**src/rtl/lea_pkg.sv**
```systemverilog
// Shared definitions for the digit-serial add/subtract block:
// the controller state encoding and the default datapath geometry.
package lea_pkg;

   localparam int DEFAULT_WIDTH = 32;
   localparam int DEFAULT_DIGIT = 8;

   typedef enum logic [1:0] {
      IDLE,
      RUN,
      DONE
   } state_t;

endpackage

```
**src/rtl/lea_digit_adder.sv**
```systemverilog
// One DIGIT-bit slice of the serial adder: combinational sum plus carry-out.
module lea_digit_adder #(
   parameter int DIGIT = 8
) (
   input  logic [DIGIT-1:0] a,
   input  logic [DIGIT-1:0] b,
   input  logic             cin,
   output logic [DIGIT-1:0] sum,
   output logic             cout
);

   assign {cout, sum} = {1'b0, a} + {1'b0, b} + {{DIGIT{1'b0}}, cin};

endmodule

```
**src/rtl/lea_digit_addsub.sv**
```systemverilog
// Digit-serial unsigned add/subtract: one DIGIT-bit slice per cycle, LSB first,
// with a valid/ready handshake on both the operand and the result side.
module lea_digit_addsub
   import lea_pkg::*;
#(
   parameter int WIDTH = DEFAULT_WIDTH,
   parameter int DIGIT = DEFAULT_DIGIT
) (
   input  logic             clk,
   input  logic             rst,
   input  logic             in_valid,
   output logic             in_ready,
   input  logic             op_sub,
   input  logic [WIDTH-1:0] a,
   input  logic [WIDTH-1:0] b,
   output logic             out_valid,
   input  logic             out_ready,
   output logic [WIDTH-1:0] result,
   output logic             cb_out
);

   localparam int N  = WIDTH / DIGIT;
   localparam int CW = (N > 1) ? $clog2(N) : 1;
   localparam logic [CW-1:0] LAST = CW'(N - 1);

   generate
      if (WIDTH % DIGIT != 0) begin : g_bad_geometry
         $error("lea_digit_addsub: WIDTH must be a multiple of DIGIT");
      end
   endgenerate

   state_t           state;
   logic [WIDTH-1:0] a_reg;
   logic [WIDTH-1:0] b_reg;
   logic             carry;
   logic             sub_reg;
   logic [CW-1:0]    cnt;
   logic [DIGIT-1:0] sum;
   logic             cout;
   logic [WIDTH-1:0] result_next;

   lea_digit_adder #(
      .DIGIT(DIGIT)
   ) u_adder (
      .a   (a_reg[DIGIT-1:0]),
      .b   (b_reg[DIGIT-1:0]),
      .cin (carry),
      .sum (sum),
      .cout(cout)
   );

   // Each new slice enters at the MSB end so that after N cycles the LSB slice has reached bit 0.
   generate
      if (N == 1) begin : g_single
         assign result_next = sum;
      end else begin : g_multi
         assign result_next = {sum, result[WIDTH-1:DIGIT]};
      end
   endgenerate

   // Subtraction is A + ~B + 1, so the final carry is the inverse of the borrow.
   always_ff @(posedge clk) begin
      if (rst) begin
         state     <= IDLE;
         in_ready  <= 1'b1;
         out_valid <= 1'b0;
         result    <= '0;
         cb_out    <= 1'b0;
         cnt       <= '0;
         carry     <= 1'b0;
         sub_reg   <= 1'b0;
         a_reg     <= '0;
         b_reg     <= '0;
      end else begin
         case (state)
            IDLE: begin
               if (in_valid) begin
                  a_reg    <= a;
                  b_reg    <= op_sub ? ~b : b;
                  carry    <= op_sub;
                  sub_reg  <= op_sub;
                  cnt      <= '0;
                  in_ready <= 1'b0;
                  state    <= RUN;
               end
            end
            RUN: begin
               a_reg  <= a_reg >> DIGIT;
               b_reg  <= b_reg >> DIGIT;
               carry  <= cout;
               result <= result_next;
               if (cnt == LAST) begin
                  cnt       <= '0;
                  cb_out    <= cout ^ sub_reg;
                  out_valid <= 1'b1;
                  state     <= DONE;
               end else begin
                  cnt <= cnt + 1'b1;
               end
            end
            DONE: begin
               if (out_ready) begin
                  out_valid <= 1'b0;
                  in_ready  <= 1'b1;
                  state     <= IDLE;
               end
            end
            default: state <= IDLE;
         endcase
      end
   end

endmodule

```
**config.mk**
```make
export PLATFORM = asap7
export DESIGN_NAME = lea_digit_addsub
export DESIGN_NICKNAME = d
export VERILOG_FILES = /design/src/rtl/lea_pkg.sv /design/src/rtl/lea_digit_adder.sv /design/src/rtl/lea_digit_addsub.sv
export SDC_FILE = /design/constraint.sdc
export NUM_CORES = 1
export LEC_CHECK = 0
export BUFFER_PORTS_ARGS = -buffer_cell BUFx2_ASAP7_75t_R
export CORE_ASPECT_RATIO = 0.75
export CORE_MARGIN = 3
export CORE_UTILIZATION = 51
export CORNER = BC
export CTS_CLUSTER_SIZE = 20
export DETAILED_ROUTE_END_ITERATION = 8
export PLACE_DENSITY_LB_ADDON = 0.08
export SLEW_MARGIN = 20
export SYNTH_ARGS = -nofsm -noshare
export SYNTH_HDL_FRONTEND = slang
export SYNTH_SLANG_ARGS = --single-unit
```
**constraint.sdc**
```tcl
# times in ps, capacitances in fF
create_clock -name clk -period 220 [get_ports clk]
set_input_delay 44 -clock clk [delete_from_list [all_inputs] [get_ports clk]]
set_output_delay 44 -clock clk [all_outputs]
set_load 3 [all_outputs]
```
==> results.toml, run 1 <==
[synthesis]
async_flop_share = 0
syn_nets = 596
ys_types = 35
seq_area_frac_synth = 0.399
yosys_warnings = 1
synth-seq-cells = 105
synth_ff_type = "DFFHQNx1"
netlist_area_um2 = 76.8
avgSynthCellArea_um2 = 0.146
netlist_instances = 524

[clock_network]
numCtsBuffers = 9
cts.sinks = 105
clkTransAtPathRegs_ps = 23
clock-root-buffer = "BUFx4"
clock_latency_ps = 51
clock_path_buffers = 2
h-tree-depth = 3
cts_tree = "done"

[setup_path]
start_kind = "flop"
cpPeakStageDelay_ps = 43
critPathCaptureType = "flop"
rr_startpoint = "b_reg[0]"
path_buf_inv = 3
path_cells = "INVx2 -> FAx1 -> INVx1 -> FAx1 -> INVx1 -> FAx1 -> MAJx2 -> OA221x2 -> AOI211x1 -> XNOR2x2 -> OA21x2"
startpoint = "b_reg[0]"
path_class = "flop to flop"
required_ps = 263
arrival_ps = 281
cp_common_cell = "FAx1"
slowest_stage = "DFFHQNx1"
worstPathMaxFanout = 2
crit_family = "adder cells"

[global_route]
grt_usage = 0.0598
grt_pass1_vias = 4780
grt_pass1_wl_um = 2560
grt_overflow_total = 0
grt_max_degree = 45

[placement]
gp_congestion = 0.544
dp_hpwl_um = 1290
portBuffers = 103

[route]
ant_nets = 0
via_count = 5196
wl_m3_um = 709
drtIter0Drc = 168
drc = 0
dr.pass1.iters = 4
wl_m4_um = 200
vias_per_cell = 7.43
m2_length_um = 665
wl_per_cell_um = 2.42
drt-total-wl_um = 1690

[final_layout]
drive_above_1_share = 0.515
n_antenna_cell = 0
nFillCells = 772
fin_nets = 690
area_growth_pct = 14.2

[sta]
slew_headroom = 0.682
maxSlewViolCount = 0
fin_skew_ps = 3.88
setup_ws_ps = -17.9
hold_viol = 0
fin_tns_setup_ps = -39.7
finalCritPeriodShare = 1.08
worst_pin_slew_ps = 102
clock.fmax_mhz = 4200
finalSetupViolCount = 4
period_needed_ps = 238
rsz0062_at_grt = "true"

[die]
core_area_um2 = 145
io_pins = 104
die_w_um = 20.2
die_y_um = 16.6
initial_core_util = 0.531
die-area_um2 = 335
num_rows = 38

[min_path]
holdCritStartpoint = "rst"
hold_path_class = "input pin to flop"

[status]
failed_checks = "setup timing"
status = "finished with violations"

[flow_run]
maxCapViolCount = 0

[pwr]
p_leak_uw = 0.0530
power_uw = 1810
pwr_density_cell_nw_per_um2 = 20700
vdd_ir_drop_max_v = 0.00642
[routing by layer]
| metal | global-route usage | up-vias | part of all wire |
|---|---|---|---|
| M4 | 0.0385 | 88 | 0.12 |
| M1 | - | 2012 | - |
| M2 | 0.133 | 2817 | 0.39 |
| M6 | 0 | 0 | 0 |
| M7 | 0 | - | 0 |
| M5 | 0.0271 | 0 | 0.070 |
| M3 | 0.0977 | 279 | 0.42 |
[per-stage QoR]
stage / util / worst slack, ps / instances / hold slack [ps] / instance area (um2)
floorplan: - / -19.2 / 524 / 38.2 / 76.8
detailed placement: 0.589 / -22.1 / 682 / 39.6 / 85.2
finish: 0.606 / -17.9 / 699 / 9.78 / 87.7
CTS: 0.606 / -19.2 / 699 / 9.22 / 87.7
global route: 0.606 / -26.9 / 699 / 7.81 / 87.7
global placement: 0.589 / -20.2 / 682 / 39.4 / 85.2
[synthesized netlist by cell type (all sizes together) (2+ instances only)]
cell      n  share of area
AO21     28          0.032
AOI21     3         0.0046
MAJ       6          0.010
FA        3         0.0080
OA21     11          0.015
NAND2    31          0.036
XNOR2    36          0.075
OA211    53          0.081
NOR2     32          0.044
OR3      10          0.012
XOR2      6          0.013
OA222    24          0.055
DFFHQN  105           0.40
AOI211   28          0.064
AND2     18          0.021
OAI22    14          0.027
BUF      47          0.055
INV      58          0.034
AND3      3         0.0034
OR2       2         0.0027
[logic make-up (layout without fill, tap and decap cells)]
logic type / count (synthesis) / in the layout / share of synthesized area
AOI/OAI and AO/OA: 165 / 165 / 0.285
xor gates and xnor gates: 42 / 42 / 0.0877
adders and majority gates: 9 / 9 / 0.0182
buffers and inverters: 105 / 204 / 0.0889
DFF: 105 / 105 / 0.399
and+or+nand+nor: 98 / 98 / 0.121
[where the power goes]
group | total, uW | switching, uW | leakage, uW | internal [uW]
combinational | 452 | 214 | 0.0339 | 238
sequential | 838 | 40.9 | 0.0170 | 797
clock | 521 | 245 | 0.00208 | 275
[cell usage in the layout (no fill, tap or decap), types with 2 or more instances in the layout]
cell and instances:
NAND2x1 30, DFFHQNx1 105, NOR2x1 22, BUFx3 16, OA21x2 11, BUFx4 9, XOR2x2 6, AOI211x1 28
INVx2 3, NOR2x2 10, BUFx24 2, OA211x2 53, INVx1 54, AND2x2 18, BUFx6f 11, AO21x1 28
INVx5 2, OA222x2 24, OR3x1 9, AOI21x1 3, MAJx2 6, OAI22x1 14, FAx1 3, BUFx2 105
AND3x1 3, XNOR2x2 36
[layout make-up]
cell class	instances	area (um2)	share of cell area
Clock buffer	15	2.29	0.0261
Clock inverter	1	0.102	0.00116
Inverter	58	2.64	0.0301
Multi-Input combinational cell	314	39.3	0.448
Sequential cell	105	30.6	0.349
Tap cell	76	2.22	0.0253
Timing Repair Buffer	130	10.5	0.120
[path summary, 6_finish.rpt]
| check | endpoint | slack (ps) | cells past startpoint |
|---|---|---|---|
| setup reg to reg | result[31] | -18 | 11 |
| setup / recovery | result[31] | -18 | 11 |
| hold reg to reg | a_reg[22] | 40 | 1 |
| hold / removal | a_reg[23] | 10 | 2 |
[repair_timing]
action,CTS,global route
pin swaps,6,4
hold buffers,0,0
resized for setup,0,2
setup buffers,1,0
endpoints found under the hold margin,0,0
gates cloned,0,0
endpoints found under the setup margin,5,7
Power figures use the tool's default switching activity.
==> inputs of run 2 (changes only) <==
--- a/config.mk
+++ b/config.mk
@@ -13,6 +13,7 @@
 export CTS_CLUSTER_SIZE = 20
 export DETAILED_ROUTE_END_ITERATION = 8
 export PLACE_DENSITY_LB_ADDON = 0.08
+export REMOVE_ABC_BUFFERS = 1
 export SLEW_MARGIN = 20
 export SYNTH_ARGS = -nofsm -noshare
 export SYNTH_HDL_FRONTEND = slang
==> results.toml, run 2 (same netlist as run 1, synthesis figures left out) <==
[die]
num_rows = 38
core_area_um2 = 145
initial_core_util = 0.531
die-area_um2 = 335
die_y_um = 16.6
io_pins = 104
die_w_um = 20.2

[final_layout]
drive_above_1_share = 0.516
n_antenna_cell = 0
layout_common_cells = "105 x DFFHQNx1, 103 x BUFx2, 54 x INVx1"
area_growth_pct = 12.9
mostFrequentLayoutCell = "DFFHQNx1"
final_util = 0.600
fin_nets = 691

[setup_path]
worstPathMaxFanout = 2
required_ps = 263
slowest_stage = "DFFHQNx1"
critPathCaptureType = "flop"
arrival_ps = 286
path_cells = "INVx2 -> FAx1 -> INVx1 -> FAx1 -> INVx1 -> FAx1 -> MAJx2 -> OA221x2 -> AOI211x1 -> XNOR2x2 -> OA21x2"
cp_common_cell = "FAx1"
start_kind = "flop"
crit_family = "adder cells"
path_buf_inv = 3
cpPeakStageDelay_ps = 44
path_class = "flop to flop"

[placement]
gp_congestion = 0.546
portBuffers = 103
dp_hpwl_um = 1230

[sta]
finalCritPeriodShare = 1.11
clock.fmax_mhz = 4110
maxSlewViolCount = 0
finalSetupViolCount = 3
hold_viol = 0
worst_pin_slew_ps = 73.4
fin_tns_setup_ps = -50.4
setup_ws_ps = -23.1
slew_headroom = 0.771
period_needed_ps = 243
rsz0062_at_grt = "true"
fin_skew_ps = 3.74

[global_route]
grt_max_degree = 37
grt_pass1_vias = 4706
grt_pass1_wl_um = 2520
grt_overflow_total = 0
grt_usage = 0.0581

[pwr]
power.switching_uw = 518
power_frac_clock = 0.233
p_sw_frac = 0.309
intPower_uw = 1160
pwr_density_cell_nw_per_um2 = 19300
p_leak_uw = 0.0516
power_uw = 1670
vdd_ir_drop_max_v = 0.00626
p_seq_frac = 0.499
comb_power_share = 0.268

[route]
ant_nets = 0
vias_per_cell = 7.27
via_count = 5092
drc = 0
dr.pass1.iters = 6
drt-total-wl_um = 1610
drtIter0Drc = 158
wl_per_cell_um = 2.30

[clock_network]
cts_tree = "done"
numCtsBuffers = 9
postCtsHoldBufs = 0
h-tree-depth = 3
cts.sinks = 105
clock_path_buffers = 2
cts_setup_buffers = 0
clkTransAtPathRegs_ps = 24
clock-root-buffer = "BUFx4"
clock_latency_ps = 52

[status]
failed_checks = "setup timing"
status = "finished with violations"

[flow_run]
maxCapViolCount = 0

[min_path]
hold_path_class = "input pin to flop"
run 2: cell count changes in the layout (fill, tap and decap cells not counted), sizes merged:
| cell | before | now |
|---|---|---|
| INV | 59 | 65 |
| BUF | 145 | 140 |
run 2: layout make-up:
class,count,area (um2)
sequential,105,30.6
timing repair buffer,131,10.3
tap,76,2.22
clock buffer,9,0.919
multi-input combinational,314,39.3
clock inverter,7,0.671
fill,755,57.9
inverter,58,2.64
run 2: worst paths after layout:
| check | start | end | slack, ps | depth (start not counted) |
|---|---|---|---|---|
| setup / recovery | b_reg[0] | result[31] | -23 | 11 |
| hold / removal | out_ready | state[1] | 11 | 3 |
| setup reg to reg | b_reg[0] | result[31] | -23 | 11 |
| hold reg to reg | a_reg[20] | a_reg[20] | 40 | 1 |
run 2: stage by stage:
step | instances | worst slack (ps) | hold WS [ps] | instance area, um2
global route | 700 | -32.9 | 7.98 | 86.7
finish | 700 | -23.1 | 11.2 | 86.7
global placement | 684 | -23.6 | 39.3 | 85.1
CTS | 700 | -25.5 | 9.24 | 86.7
floorplan | 477 | -64.7 | 38.0 | 72.6
detailed placement | 684 | -26.2 | 39.2 | 85.1
run 2: worst reg2reg max path: stages (launching register included):
cell and delay, ps:
DFFHQNx1 44, INVx2 11, FAx1 15, INVx1 13, FAx1 20, INVx1 15, FAx1 20, MAJx2 26
OA221x2 24, AOI211x1 12, XNOR2x2 22, OA21x2 14
run 2: power by group through the flow:
stage / clock network (uW) / logic, uW / registers (uW)
global placement: 0 / 448 / 863
CTS: 396 / 452 / 835
floorplan: 0 / 334 / 860
global route: 415 / 471 / 839
detailed placement: 0 / 451 / 863
finish: 390 / 448 / 836
run 2: layer usage:
layer	wire, um	track usage	up-vias
M1	-	-	2014
M2	603	0.122	2694
M3	664	0.0963	314
M4	213	0.0393	70
M5	131	0.0305	0
M6	0	0	0
M7	0	0	-
run 2: repair_timing:
| item | 4_1_cts | 5_1_grt |
|---|---|---|
| gates cloned | 0 | 0 |
| setup endpoints to repair | 3 | 5 |
| resized for setup | 1 | 1 |
| pin swaps | 6 | 3 |
